`src/rtl/wave_dac_serializer.sv`:
```
// ============================================================================
// Module   : wave_dac_serializer
// Brief    : Per-channel sample slots, round-robin scheduled onto a framed SPI
//            link (address MSB-first, then sample).
// Revision : 1.0
// ============================================================================
`timescale 1ns/1ps
`default_nettype none

module wave_dac_serializer #(
    parameter int DATA_WIDTH = 8,
    parameter int CHANNELS   = 2,
    parameter int ADDR_BITS  = 1,
    parameter int CLK_DIV    = 1,
    parameter int LSB_FIRST  = 0
) (
    input  logic                  clk_i,
    input  logic                  rst_i,
    input  logic                  enable_i,
    input  logic [DATA_WIDTH-1:0] data_i,
    input  logic [ADDR_BITS-1:0]  channel_i,
    input  logic                  data_valid_strobe_i,
    input  logic                  clear_overrun_i,
    output logic                  sclk_o,
    output logic                  sdo_o,
    output logic                  cs_o,
    output logic                  busy_o,
    output logic                  frame_done_strobe_o,
    output logic                  overrun_o
);

    localparam int FRAME_BITS = ADDR_BITS + DATA_WIDTH;
    localparam int BIT_W      = $clog2(FRAME_BITS);

    localparam logic [7:0]           DIV_RELOAD = 8'(CLK_DIV - 1);
    localparam logic [BIT_W-1:0]     LAST_BIT   = BIT_W'(FRAME_BITS - 1);
    localparam logic [ADDR_BITS-1:0] LAST_CH    = ADDR_BITS'(CHANNELS - 1);

    typedef enum logic [1:0] {
        S_IDLE  = 2'd0,
        S_SETUP = 2'd1,
        S_SHIFT = 2'd2,
        S_HOLD  = 2'd3
    } state_t;

    state_t                  state_q, state_d;
    logic [7:0]              div_q, div_d;
    logic [BIT_W-1:0]        bit_q, bit_d;
    logic                    high_q, high_d;
    logic [FRAME_BITS-1:0]   shreg_q, shreg_d;
    logic                    sclk_q, sclk_d;
    logic                    sdo_q, sdo_d;
    logic                    cs_q, cs_d;
    logic                    busy_q, busy_d;
    logic                    done_q, done_d;
    logic                    ovr_q, ovr_d;
    logic [CHANNELS-1:0]     pending_q, pending_d;
    logic [ADDR_BITS-1:0]    last_q, last_d;
    logic [DATA_WIDTH-1:0]   slot_q [CHANNELS];

    logic                    w_cap, w_found, w_load, w_ovr;
    logic [ADDR_BITS-1:0]    w_sel;
    logic [DATA_WIDTH-1:0]   w_sample, w_rev, w_ord;
    logic [FRAME_BITS-1:0]   w_frame;

    // Out-of-range channels are dropped before touching slots or pending bits.
    assign w_cap  = data_valid_strobe_i && (32'(channel_i) < CHANNELS);
    assign w_load = (state_q == S_IDLE) && enable_i && w_found;

    always_comb begin
        w_found = 1'b0;
        w_sel   = '0;
        for (int i = 0; i < CHANNELS; i++) begin
            for (int c = 0; c < CHANNELS; c++) begin
                if (!w_found && pending_q[c] &&
                    (c == (int'(last_q) + 1 + i) % CHANNELS)) begin
                    w_found = 1'b1;
                    w_sel   = ADDR_BITS'(c);
                end
            end
        end
    end

    always_comb begin
        w_sample = '0;
        for (int c = 0; c < CHANNELS; c++) begin
            if (w_sel == ADDR_BITS'(c)) w_sample = slot_q[c];
        end
        w_rev = '0;
        for (int b = 0; b < DATA_WIDTH; b++) begin
            w_rev[b] = w_sample[DATA_WIDTH-1-b];
        end
        w_ord   = (LSB_FIRST != 0) ? w_rev : w_sample;
        w_frame = {w_sel, w_ord};
    end

    // A slot handed to the shifter this cycle may be refilled without overrun.
    always_comb begin
        pending_d = pending_q;
        w_ovr     = 1'b0;
        for (int c = 0; c < CHANNELS; c++) begin
            if (w_load && (w_sel == ADDR_BITS'(c))) pending_d[c] = 1'b0;
            if (w_cap && (channel_i == ADDR_BITS'(c))) begin
                pending_d[c] = 1'b1;
                if (pending_q[c] && !(w_load && (w_sel == ADDR_BITS'(c)))) w_ovr = 1'b1;
            end
        end
        ovr_d = w_ovr ? 1'b1 : (clear_overrun_i ? 1'b0 : ovr_q);
    end

    always_comb begin
        state_d = state_q;
        div_d   = div_q;
        bit_d   = bit_q;
        high_d  = high_q;
        shreg_d = shreg_q;
        sclk_d  = sclk_q;
        sdo_d   = sdo_q;
        cs_d    = cs_q;
        last_d  = last_q;
        done_d  = 1'b0;
        case (state_q)
            S_IDLE: begin
                if (w_load) begin
                    state_d = S_SETUP;
                    div_d   = DIV_RELOAD;
                    shreg_d = w_frame;
                    cs_d    = 1'b0;
                    sclk_d  = 1'b1;
                    sdo_d   = w_frame[FRAME_BITS-1];
                    last_d  = w_sel;
                end
            end
            S_SETUP: begin
                if (div_q != 8'd0) begin
                    div_d = div_q - 8'd1;
                end else begin
                    state_d = S_SHIFT;
                    div_d   = DIV_RELOAD;
                    bit_d   = '0;
                    high_d  = 1'b0;
                    sclk_d  = 1'b0;
                    sdo_d   = shreg_q[FRAME_BITS-1];
                end
            end
            S_SHIFT: begin
                if (div_q != 8'd0) begin
                    div_d = div_q - 8'd1;
                end else if (!high_q) begin
                    high_d = 1'b1;
                    sclk_d = 1'b1;
                    div_d  = DIV_RELOAD;
                end else if (bit_q == LAST_BIT) begin
                    state_d = S_HOLD;
                    cs_d    = 1'b1;
                    done_d  = 1'b1;
                    div_d   = DIV_RELOAD;
                end else begin
                    // Data changes on the falling sclk edge, stable across the rise.
                    bit_d   = bit_q + 1'b1;
                    high_d  = 1'b0;
                    sclk_d  = 1'b0;
                    shreg_d = shreg_q << 1;
                    sdo_d   = shreg_q[FRAME_BITS-2];
                    div_d   = DIV_RELOAD;
                end
            end
            S_HOLD: begin
                if (div_q != 8'd0) div_d = div_q - 8'd1;
                else               state_d = S_IDLE;
            end
            default: state_d = S_IDLE;
        endcase
        busy_d = (state_d != S_IDLE);
    end

    always_ff @(posedge clk_i) begin
        if (!rst_i) begin
            state_q   <= S_IDLE;
            div_q     <= '0;
            bit_q     <= '0;
            high_q    <= 1'b0;
            shreg_q   <= '0;
            sclk_q    <= 1'b1;
            sdo_q     <= 1'b0;
            cs_q      <= 1'b1;
            busy_q    <= 1'b0;
            done_q    <= 1'b0;
            ovr_q     <= 1'b0;
            pending_q <= '0;
            last_q    <= LAST_CH;
        end else begin
            state_q   <= state_d;
            div_q     <= div_d;
            bit_q     <= bit_d;
            high_q    <= high_d;
            shreg_q   <= shreg_d;
            sclk_q    <= sclk_d;
            sdo_q     <= sdo_d;
            cs_q      <= cs_d;
            busy_q    <= busy_d;
            done_q    <= done_d;
            ovr_q     <= ovr_d;
            pending_q <= pending_d;
            last_q    <= last_d;
        end
    end

    always_ff @(posedge clk_i) begin
        for (int c = 0; c < CHANNELS; c++) begin
            if (w_cap && (channel_i == ADDR_BITS'(c))) slot_q[c] <= data_i;
        end
    end

    assign sclk_o              = sclk_q;
    assign sdo_o               = sdo_q;
    assign cs_o                = cs_q;
    assign busy_o              = busy_q;
    assign frame_done_strobe_o = done_q;
    assign overrun_o           = ovr_q;

endmodule

`default_nettype wire

```
`config.mk`:
```
export PLATFORM = asap7
export DESIGN_NAME = wave_dac_serializer
export DESIGN_NICKNAME = d
export VERILOG_FILES = /design/src/rtl/wave_dac_serializer.sv
export SDC_FILE = /design/constraint.sdc
export NUM_CORES = 1
export LEC_CHECK = 0
export ABC_AREA = 1
export BUFFER_PORTS_ARGS = -buffer_cell BUFx4_ASAP7_75t_R
export CORE_UTILIZATION = 50
export CORNER = TC
export CTS_CLUSTER_SIZE = 40
export DETAILED_ROUTE_END_ITERATION = 7
export PLACE_DENSITY = 0.78
export SLEW_MARGIN = 20
export SYNTH_ARGS = -nofsm -noshare
export SYNTH_HDL_FRONTEND = slang
export SYNTH_SLANG_ARGS = --single-unit
```
`constraint.sdc`:
```
# times in ps, capacitances in fF
create_clock -name clk_i -period 388 [get_ports clk_i]
set_input_delay 58.2 -clock clk_i [delete_from_list [all_inputs] [get_ports clk_i]]
set_output_delay 58.2 -clock clk_i [all_outputs]
set_load 1 [all_outputs]
```
======== Word-level counts from Yosys, hierarchy flattened ========
Memories as Yosys holds them, arrays and structs flattened.
Cells that the tools add are included.
word-level totals
  register bits ........................... 33
  bits in writable memories ............... 16
  output and inout port bits .............. 6
  word-level logic and storage cells ...... 149
  memories ................................ 1
operators by class
  $add $sub $neg .......................... 4
  equal/unequal tests ..................... 14
  muxes and demuxes ....................... 67
  bitwise gates (word level) .............. 7
  reductions and logical operators ........ 42
memories
  memory  depth  width  read ports  clocked after Yosys merged registers in  write ports  line  RTL
  slot_q  2      8      2           0                                        1            59    logic [DATA_WIDTH-1:0] slot_q [CHANNELS];
operators by type and width
  kind                 number
  $logic_not 32->1     2
  $mux 1               40
  $mux 8               5
  $mux 9               4
  $pmux 8 s3           1
  $reduce_and 5->1     4
  $pmux 9 s2           1
  $mux 4               4
  $logic_and 1x1->1    15
  $ne 2x2->1 const B   7
  $mux 2               6
  $reduce_bool 2->1    6
  $pmux 2 s4           1
  $pmux 4 s2           1
  $reduce_bool 8->1    1
  $reduce_or 8->1      1
  $sub 8x1->8 const B  1
  $pmux 1 s3           2
  $reduce_and 6->1     1
  $logic_not 1->1      5
  $not 1->1            5
  $add 4x1->4 const B  1
  $eq 2x2->1 const A   2
  $eq 2x2->1 const B   2
  12 further kinds     16

======== Longest topological paths before layout ========
Gate-level depths: netlist (run 1).
  depth in word-level cells ............... 26
  gate-level depth with buffers ........... 10

======== Least setup slack after synthesis (run 1) ========
OpenSTA, ideal clock, no wires.
  path type ............................... flip-flop to flip-flop
  start ................................... register div_q[4]
  end ..................................... register shreg_q[6]
  setup time .............................. 20.3 ps
  arrival time ............................ 260.6 ps
  required time ........................... 367.7 ps
  path slack .............................. 107.1 ps
  cell stages (with the launch flop) ...... 9
  buffers on the path ..................... 1
  path through ............................ DFFHQNx1 > NAND2x1 > NOR2x2 > NAND2x2 > OAI21x1 > NAND2x2 > BUFx6f > OAI21x1 > NOR2x2
between the ends
  cells in the longest elaborated chain, start to end .. 3
ends and longest elaborated chain
  what                               line  RTL
  from (decl)                        47    logic [7:0] div_q, div_d;
  from (signal assigned)             194   div_q <= div_d;
  $reduce_bool 8->1                  147   if (div_q != 8'd0) begin
  $ne 2x2->1 (no source line)        n/a
  $reduce_and 5->1 (no source line)  n/a
  to (signal assigned)               197   shreg_q <= shreg_d;
  to (decl)                          50    logic [FRAME_BITS-1:0] shreg_q, shreg_d;
No other way between the ends.
A chain may end at the register's enable or synchronous reset.

======== Worst setup path in the final report (run 1) ========
  start ................................... register state_q[0]
  end ..................................... register bit_q[1]
between the ends
  cells in the longest elaborated chain, start to end .. 3
  elaborated cells on any way between the ends .. 9
  those cells by class .................... eq/ne (6); mux (1); reduce/logical (2)
ends and longest elaborated chain
  what                                                              line  RTL
  from (decl)                                                       46    state_t state_q, state_d;
  from (signal assigned)                                            193   state_q <= state_d;
  $eq 2x1->1 or $eq 2x2->1 (tied branches)                          122   case (state_q)
  $ne 2x2->1 (no source line) or $reduce_bool 2->1 (tied branches)  n/a
  $reduce_and 5->1 (no source line)                                 n/a
  to (signal assigned)                                              195   bit_q <= bit_d;
  to (decl)                                                         48    logic [BIT_W-1:0] bit_q, bit_d;
Parallel ways exist; a longest one is shown, timed or not.

==> results of run 1 <==
[synthesized netlist by cell type (all sizes together)]
library cell | count | share of area (%)
AND3 | 16 | 3.4
AND2 | 23 | 5.3
DFFHQN | 49 | 34
AO21 | 25 | 5.3
AOI211 | 2 | 0.84
NAND3 | 6 | 2.3
NOR3 | 1 | 0.39
XOR2 | 2 | 0.77
BUF | 12 | 2.8
OA21 | 3 | 0.74
AOI22 | 1 | 0.35
NOR2 | 49 | 11
XNOR2 | 1 | 0.39
OAI21 | 27 | 7.6
OR3 | 2 | 0.42
OR2 | 4 | 0.84
AOI21 | 29 | 8.1
AO22 | 1 | 0.32
NAND2 | 43 | 9.9
INV | 40 | 4.5
[registers in the layout, indices dropped and copies added, names as in the netlist, 2 cells and up]
register   cells
slot_q        16
shreg_q        9
div_q          8
bit_q          4
pending_q      2
state_q        2
[metal layers]
metal  global-route usage, %  up-vias  share of wire, %
M3                      13.8       71                51
M2                      14.6     1365                42
M7                         0        -                 0
M4                      2.17        7               5.8
M6                         0        0                 0
M1                         -     1107                 -
M5                     0.922        0              0.99
[power by group through the flow]
stage	combinational [uW]	sequential (uW)	clock, uW
after floorplan	257	214	0
after global placement	275	218	0
after detailed placement	278	218	0
after global routing	293	212	95.8
final	278	210	91.3
after CTS	279	211	92.3
[path summary, 6_finish.rpt]
| path | cells past startpoint | slack [ps] | endpoint | startpoint |
|---|---|---|---|---|
| setup / recovery | 8 | 59 | bit_q[1] | state_q[0] |
| hold / removal | 2 | 23 | slot_q[0][15] | data_i[7] |
| setup reg to reg | 8 | 59 | bit_q[1] | state_q[0] |
| hold reg to reg | 1 | 57 | div_q[7] | div_q[7] |
[cell families after synthesis]
group / after synthesis
AO/OA/AOI/OAI: 88
AND/OR/NAND/NOR: 144
XOR/XNOR: 3
buffers and inverters: 52
flip-flops: 49
[cell type report]
class                           count  share of cell area [%]
Tap cell                           66                    4.23
Inverter                           40                    4.11
Timing Repair Buffer               23                    5.04
Sequential cell                    49                    31.4
Multi-Input combinational cell    235                    53.2
Clock buffer                        7                    2.02
[through the flow]
step | hold WS, ps | instance area (um^2) | instances
6_report | 23.4 | 45.5 | 420
5_1_grt | 20.5 | 45.5 | 420
4_1_cts | 22.3 | 45.5 | 420
3_5_place_dp | 57.0 | 44.5 | 413
3_3_place_gp | 56.1 | 44.5 | 413
2_1_floorplan | 54.9 | 41.5 | 336
[placed cells by master (no fill, tap or decap)]
| master | n |
|---|---|
| AND2x2 | 20 |
| AND2x4 | 3 |
| AND3x1 | 16 |
| AO21x1 | 25 |
| AO22x1 | 1 |
| AOI211x1 | 2 |
| AOI21x1 | 29 |
| AOI22x1 | 1 |
| BUFx2 | 5 |
| BUFx24 | 1 |
| BUFx3 | 4 |
| BUFx4 | 19 |
| BUFx4f | 1 |
| DFFHQNx1 | 49 |
| INVx1 | 35 |
| INVx2 | 4 |
| INVx5 | 1 |
| NAND2x1 | 37 |
| NAND2x2 | 6 |
| NAND3x1 | 6 |
| NOR2x1 | 42 |
| NOR2x2 | 7 |
| NOR3x1 | 1 |
| OA21x2 | 3 |
| OAI21x1 | 27 |
| OR2x2 | 4 |
| OR3x1 | 2 |
| XNOR2x2 | 1 |
| XOR2x2 | 2 |
==> summary.md, run 1 <==
| Metric | Value |
|---|---|
| Post-place setup slack | between 50 and 60 ps |
| LEAKAGE | between 0.03 and 0.04 uW |
| P_int | ~340 uW |
| Cts hold-fix bufs | 0 |
| Unique cell type count in the Yosys netlist | 27 |
| Worst-path clk slew | approximately 45 ps |
| # clock sinks | 49 |
| RSZ-0062 raised after global routing | false |
| Tightest Pin Transition | about 130 ps |
| Max Cap Violations | 0 |
| M4 routed WL | approximately 35 um |
| Final worst setup slack | ~59 ps |
| Adder-Cell Fraction of Synth Area | 0% |
| WL final | between 600 and 700 um |
| Slowest cell on the critical path | DFFHQNx1 |
| Grt total ovfl | 0 |
| Fmax achieved | 3040 MHz |
| Initial Utilization | 51.4% |
| Fillers | between 400 and 500 |
| DRT M2 WL | about 260 um |
| Fin. max-slew vios | 0 |
| DP HPWL | between 400 and 500 um |
| DIE HEIGHT | between 10 and 15 um |
| Buffers & Inverters on Critical Path | 1 |
| Num rows | 33 |
| Post-synthesis simple-gate area fraction | about a third |
| Crit end category | flop |
| Die Wd | ~11 um |
| Largest net degree at the start of global routing | 19 |
| Sequential area share after synthesis | roughly 34% |
| Crit path cell chain | NAND2x2 > NOR2x1 > INVx1 > NAND2x2 > NOR2x2 > NAND2x1 > AND2x2 > NOR2x2 |
| Clock power frac | 15.8% |
| Clock Tree Root | BUFx2 |
| Critical path's largest stage delay | approximately 110 ps |
| Crit path time final | between 300 and 400 ps |
| Net Sw Frac | 40.9% |
| Port bufs | 19 |
| Endpoints failing setup | 0 |
| Vias per cell | approximately 6.1 |
| Clock Skews | roughly 6.2 ps |
| Critical path class | flop to flop |
| Core Util, Final | 56.2% |
| Die ar. | about 120 um^2 |
| Post-synthesis register bit count | 49 |
| Worst rel slew slack | 60.6% |
| Number of global-route vias before repair | around 2500 |
| Final hold vios | 0 |
| Largest family of logic cells by synthesized area | simple AND/OR/NAND/NOR gates |
| Register Area | around 14 um^2 |
| Setup TNS | 0 ps |
| H-tree levels | 2 |
| Drt drc | 0 |
| Area of the multi-input gates | 24.2 um^2 |
| First-pass GRT wire length | ~1100 um |
| Detailed-route via count | roughly 2600 |
| Cell area power density | ~13000 nW/um^2 |
| Share of cells above drive strength 1 | 22.9% |
| Post-CTS sizing | 0 |
| Latest clock arrival within the worst-skew pair | 57 ps |
| Initial DRC count | between 40 and 50 |
| Synth Warn # | 1 |
| Synth Net Count | 350 |
| Crit-path max FO | 12 |
| Avg Cell Area, Syn | between 0.1 and 0.15 um^2 |
| TritonCTS Buffers | 5 |
| Diode count | 0 |
| CTS tree | built |
| Critical Path RT | roughly 440 ps |
| Layout Nets | 368 |
| Core area | slightly above 80 um^2 |
| Top delay family on crit path | simple AND/OR/NAND/NOR gates |
| Sequential power share | 36.3% |
| Comb pwr share | a little under half |
| First-pass DRT Iterations | 4 |
| Post-Syn Area | approximately 42 um^2 |
| P&R area growth vs syn | 9.52% |
| Crit share post-route | between 80% and 90% |
| I/O pins | 20 |
| DR WL M3 | 308 um |
| Tot GR Track Use | 6.53% |
| GP Congestion | between 0.5 and 0.6 |
| Detailed-route wire length per cell | between 1 and 1.5 um |
| Compound-Gate Fraction of Synth Area | about a quarter |
| CP Data Arrival Time | approximately 380 ps |
| Xor and xnor fraction of the mapped netlist area | roughly 1.2% |
| CTS max path bufs | 2 |
| Total power | just under 600 uW |
| Post-DRT Antenna Nets | 0 |
| Status | complete, no violations |
| Crit start category | flop |
| Synth Instances | 336 |
| Worst hold path type | input pin to flop |
| Peak VDD IR | slightly below 0.004 V |
| P_sw | between 200 and 250 uW |
| Post-CTS setup repair buffer count | 0 |
Note: power is estimated with default switching activity, not from simulation.
==> run 2, diff against run 1 <==
Settings changed: PLACE_DENSITY 0.78 to 0.8.
Clock period 388 ps to 280 ps, I/O delays scaled along.
==> run 2 against run 1 <==
Clock skew grew 0.85 ps. Clock-buffer cell count shrank 1. Setup slack lost 48 ps. Critical path type unchanged.
==> summary.md, run 2 (synthesized netlist as in run 1, its figures left out) <==
| Metric | Value |
|---|---|
| Post-CTS setup repair buffer count | 0 (unchanged) |
| CP Data Arrival Time | 315 ps (-62 ps) |
| Worst hold path type | input pin to flop |
| Post-place setup slack | 1.03 ps (-58.3 ps) |
| TritonCTS Buffers | 5 (unchanged) |
| # clock sinks | 49 (unchanged) |
| Tightest Pin Transition | 81.1 ps (-44.9 ps) |
| Number of global-route vias before repair | 2593 (+3.1%) |
| Detailed-route via count | 2670 (+4.7%) |
| Drt drc | 0 (unchanged) |
| Core area | 80.8 um^2 (unchanged) |
| Cts hold-fix bufs | 0 (unchanged) |
| Tot GR Track Use | 6.69% (+0.16 points) |
| DR WL M3 | 332 um (+7.8%) |
| Setup TNS | 0 ps (unchanged) |
| Final hold vios | 0 (unchanged) |
| DP HPWL | 498 um (+4.4%) |
| Crit share post-route | 96.2% (+11 points) |
| Largest registers | slot_q: 16 flops, shreg_q: 9 flops, div_q: 8 flops |
| Fin. max-slew vios | 0 (unchanged) |
| Detailed-route wire length per cell | 1.46 um (+0.68%) |
| Crit end category | flop |
| Grt total ovfl | 0 (unchanged) |
| Final worst setup slack | 10.6 ps (-48.1 ps) |
| Total power | 831 uW (+43%) |
| Dpl cell area | 45.9 um^2 (+3.1%) |
| Crit-path max FO | 12 (unchanged) |
| Commonest cells after routing, fill and taps aside | DFFHQNx1, NOR2x1, NAND2x1, INVx1, AOI21x1 |
| GP Congestion | 0.538 (-2.5%) |
| Crit path time final | 269 ps (-59.9 ps) |
| I/O pins | 20 (unchanged) |
| H-tree levels | 2 (unchanged) |
| Status | complete, no violations |
| Die Wd | 11.1 um (unchanged) |
| Num rows | 33 (unchanged) |
| RSZ-0062 raised after global routing | true |
| CTS tree | built |
| Initial Utilization | 51.4% (unchanged) |
| CTS max path bufs | 2 (unchanged) |
| LEAKAGE | 0.0414 uW (+8.3%) |
| Most common cell after layout, fill and taps aside | DFFHQNx1 |
| Vias per cell | 6.14 (+1.1%) |
| Worst rel slew slack | 74.6% (+14 points) |
| Crit start category | flop |
| DRT M2 WL | 251 um (-2.0%) |
| First-pass GRT wire length | 1100 um (+1.6%) |
| Die ar. | 123 um^2 (unchanged) |
| Peak VDD IR | 0.00574 V (+47%) |
| Largest net degree at the start of global routing | 19 (unchanged) |
| Initial DRC count | 54 (+15%) |
| Endpoints failing setup | 0 (unchanged) |
| Layout Nets | 383 (+4.1%) |
| Max Cap Violations | 0 (unchanged) |
| Diode count | 0 (unchanged) |
| Share of cells above drive strength 1 | 26.8% (+3.9 points) |
| Latest clock arrival within the worst-skew pair | 59 ps (+2 ps) |
| Most flop-heavy register | slot_q |
| Clock Skews | 7.05 ps (+0.846 ps) |
| Port bufs | 19 (unchanged) |
| Critical Path RT | 326 ps (-110 ps) |
| WL final | 634 um (+4.3%) |
| Post-route cell area | 47.1 um^2 (+3.7%) |
| DIE HEIGHT | 11.1 um (unchanged) |
| Cell area power density | 17600 nW/um^2 (+38%) |
| Top layer used by detailed routing | M5 |
| Worst-path clk slew | 46 ps (+2 ps) |
| M4 routed WL | 40 um (+14%) |
| First-pass DRT Iterations | 2 (-2) |
| Reg2Reg Setup Slack | 11 ps (-48 ps) |
| Post-DRT Antenna Nets | 0 (unchanged) |
| Critical path class | flop to flop |
| R2R depth | 9 (+1) |
| Max reg flops | 16 (unchanged) |
| Fmax achieved | 3710 MHz (+22%) |
| Clock Tree Root | BUFx2 |
| P&R area growth vs syn | 13.5% |
| Cells on Worst Hold Path | 2 (unchanged) |
run 2: changes by cell type in the layout (fill, tap and decap cells not counted), sizes merged:
cell / previous run / this run
BUF: 30 / 43
INV: 40 / 41
NAND2: 43 / 44
run 2: routing by layer:
| metal | vias up | track usage, % |
|---|---|---|
| M7 | - | 0 |
| M1 | 1138 | - |
| M3 | 94 | 14.1 |
| M2 | 1421 | 14.7 |
| M4 | 17 | 2.00 |
| M6 | 0 | 0 |
| M5 | 0 | 1.40 |
run 2: worst max-delay path, cell delays in order, from the launching register on:
cell	delay [ps]
DFFHQNx1	61
BUFx6f	28
NAND2x2	28
NOR2x2	21
INVx2	16
NAND2x2	14
NOR2x2	19
NAND2x1	25
AND2x2	33
NOR2x2	10
run 2: cell type report:
type,count,area (um^2)
Clock buffer,6,0.802
Clock inverter,1,0.102
Fill cell,433,33.7
Inverter,40,1.88
Multi-Input combinational cell,236,24.4
Sequential cell,49,14.3
Tap cell,66,1.92
Timing Repair Buffer,37,3.69
run 2: path summary, 6_finish.rpt:
path	start	to
setup / recovery	state_q[0]	bit_q[1]
hold / removal	data_i[4]	slot_q[0][12]
setup reg to reg	state_q[0]	bit_q[1]
hold reg to reg	div_q[7]	div_q[7]
run 2: what timing repair did:
item                       in CTS  in global routing
pin swaps                       0                  3
setup endpoints to repair       2                  6
gates cloned                    0                  1
gates resized for setup         1                  3
run 2: through the flow:
step	util [%]	hold WS, ps	cells
after floorplan	-	50.2	336
after global placement	56.8	56.1	427
after detailed placement	56.8	56.9	427
after CTS	58.0	2.88	434
after global routing	58.3	0.463	435
final	58.3	3.93	435
run 2: where the power goes:
group	total [uW]	internal [uW]	switching, uW	leakage (uW)
Sequential	285	262	23.2	0.0110
Combinational	420	173	246	0.0292
Clock	126	56.1	70.2	0.00119
Total	831	492	340	0.0414
==> run 3, diff against run 2 <==
Settings changed: REMOVE_ABC_BUFFERS set to 1, SETUP_SLACK_MARGIN set to 20.0.
==> run 3 against run 2 <==
Non-clock buffer count rose by 34. Clock skew rose by 0.37 ps. Critical path type unchanged. Clock-buffer cell count rose by 1. Via count rose by 5.7%. Power rose by 11%. Largest power group unchanged.
==> summary.md, run 3 (synthesized netlist as in run 1, its figures left out) <==
| Metric | Value |
|---|---|
| Max reg flops | 16 (unchanged) |
| Critical Path RT | 328 ps (+2 ps) |
| Endpoints failing setup | 0 (unchanged) |
| Dpl cells | 424 (-0.70%) |
| Number of global-route vias before repair | 2654 (+2.4%) |
| RSZ-0062 raised after global routing | true |
| Net Sw Frac | 39.6% (-1.3 points) |
| Initial DRC count | 53 (-1.9%) |
| Diode count | 0 (unchanged) |
| Die ar. | 123 um^2 (unchanged) |
| Worst hold start | data_i[1] |
| Clock Skews | 7.42 ps (+0.366 ps) |
| Most common cell after layout, fill and taps aside | DFFHQNx1 |
| FF-to-FF End | bit_q[2] |
| Post-place setup slack | -12.2 ps (-13.2 ps) |
| Max Cap Violations | 0 (unchanged) |
| LEAKAGE | 0.0485 uW (+17%) |
| Hold slack | 5.58 ps (+1.65 ps) |
| Reg2reg start | state_q[0] |
| I/O pins | 20 (unchanged) |
| Sequential power share | 30.9% (-3.4 points) |
| Status | complete, no violations |
| # clock sinks | 49 (unchanged) |
| R2R depth | 9 (unchanged) |
| Tot GR Track Use | 7.17% (+0.48 points) |
| Crit path time final | 258 ps (-11.9 ps) |
| DIE HEIGHT | 11.1 um (unchanged) |
| Crit start category | flop |
| TritonCTS Buffers | 5 (unchanged) |
| Most flop-heavy register | slot_q |
| Final worst setup slack | 22.5 ps (+11.9 ps) |
| Layout Nets | 417 (+8.9%) |
| Peak VDD IR | 0.00430 V (-25%) |
| Worst-path clk slew | 48 ps (+2 ps) |
| GR Util M4 | 2.27% (+0.26 points) |
| First-pass GRT wire length | 1150 um (+5.1%) |
| Largest net degree at the start of global routing | 19 (unchanged) |
| Finished Layout Cells | 470 (+8.0%) |
| H-tree levels | 2 (unchanged) |
| Tightest Pin Transition | 86.1 ps (+4.93 ps) |
| Initial Utilization | 51.4% (unchanged) |
| Reg2Reg Setup Slack | 22 ps (+12 ps) |
| GR Util M2 | 16.0% (+1.3 points) |
| Cell area power density | 18100 nW/um^2 (+2.8%) |
| Crit end category | flop |
| GP Congestion | 0.574 (+6.7%) |
| Post-route cell area | 51.0 um^2 (+8.2%) |
| CTS tree | built |
| P_sw | 366 uW (+7.7%) |
| Final hold vios | 0 (unchanged) |
| Fmax achieved | 3880 MHz (+4.6%) |
| Largest registers | slot_q: 16 flops, shreg_q: 9 flops, div_q: 8 flops |
| Detailed-route via count | 2822 (+5.7%) |
| Setup TNS | 0 ps (unchanged) |
| Grt total ovfl | 0 (unchanged) |
| Dpl cell area | 45.5 um^2 (-0.95%) |
| Num rows | 33 (unchanged) |
| Share of cells above drive strength 1 | 34.9% (+8.1 points) |
| Crit path launch | state_q[0] |
| Post-DRT Antenna Nets | 0 (unchanged) |
| Detailed-route wire length per cell | 1.51 um (+3.4%) |
| P&R area growth vs syn | 22.9% |
| Vias per cell | 6.00 (-2.2%) |
| Worst rel slew slack | 73.1% (-1.5 points) |
| WL final | 708 um (+12%) |
| First-pass DRT Iterations | 4 (+2) |
| Crit share post-route | 92.0% (-4.2 points) |
| Grt M3 use | 14.7% (+0.55 points) |
| DP HPWL | 488 um (-2.0%) |
| Drt drc | 0 (unchanged) |
| Critical path class | flop to flop |
| Core area | 80.8 um^2 (unchanged) |
| Port bufs | 19 (unchanged) |
| P_int | 559 uW (+14%) |
| Die Wd | 11.1 um (unchanged) |
| Comb pwr share | 53.6% (+3.1 points) |
| CTS max path bufs | 2 (unchanged) |
| Capture point of the worst path | bit_q[2] |
| Busiest grt layer | M2 |
| Fin. max-slew vios | 0 (unchanged) |
| Worst hold path type | input pin to flop |
| Latest clock arrival within the worst-skew pair | 59 ps (about the same) |
| Crit-path max FO | 5 (-7) |
| Clock power frac | 15.5% (+0.3 points) |
| CP Data Arrival Time | 305 ps (-10 ps) |
| Commonest cells after routing, fill and taps aside | DFFHQNx1, NOR2x1, BUFx3, INVx1, NAND2x1 |
| Clock Tree Root | BUFx2 |
==> run 3: routing by layer <==
layer  vias to the layer above  wire length, um  part of all wire (%)
M7                           -                0                     0
M6                           0                0                     0
M1                        1207                -                     -
M5                           0               16                   2.3
M4                          14               56                   7.9
M2                        1488              283                    40
M3                         113              352                    50
==> run 3: area by class of cell <==
type,count,area [um^2]
Clock buffer,7,1.01
Fill cell,369,29.8
Tap cell,66,1.92
Clock inverter,1,0.117
Timing Repair Buffer,71,6.85
Multi-Input combinational cell,236,24.9
Inverter,40,1.92
Sequential cell,49,14.3
==> run 3: worst max-delay path, stage by stage, from the launching register on <==
cell,delay [ps]
DFFHQNx2,82
BUFx6f,27
INVx5,9
NAND2x2,13
BUFx6f,20
AOI21x1,19
NOR2x2,23
NAND2x2,24
NAND2x1,13
AOI21x1,14
==> run 3: timing repair <==
item	4_1_cts	5_1_grt
cloned	1	0
resized for setup	8	16
setup buffers	11	21
endpoints found under the setup margin	21	19
hold endpoints to repair	0	5
pin swaps	4	16
hold buffers	0	5
==> run 3: worst min path at each step <==
stage / endpoint / slack, ps / cells past startpoint
6_report: slot_q[0][9] / 6 / 2
2_1_floorplan: shreg_q[1] / 43 / 2
4_1_cts: slot_q[0][15] / 1 / 2
3_3_place_gp: div_q[7] / 56 / 1
3_5_place_dp: div_q[7] / 56 / 1
5_1_grt: slot_q[0][9] / 1 / 2
==> run 3: through the flow <==
step / util (%) / total power (uW)
6_report: 63.1 / 925
5_1_grt: 63.1 / 955
4_1_cts: 59.4 / 867
3_5_place_dp: 56.3 / 704
3_3_place_gp: 56.3 / 698
2_1_floorplan: - / 638
==> run 3: power groups by stage <==
stage | Sequential, uW | Combinational (uW) | Clock [uW]
after floorplan | 302 | 337 | 0
after global placement | 298 | 400 | 0
after detailed placement | 298 | 406 | 0
after CTS | 287 | 434 | 145
after global routing | 288 | 516 | 151
final | 286 | 495 | 143
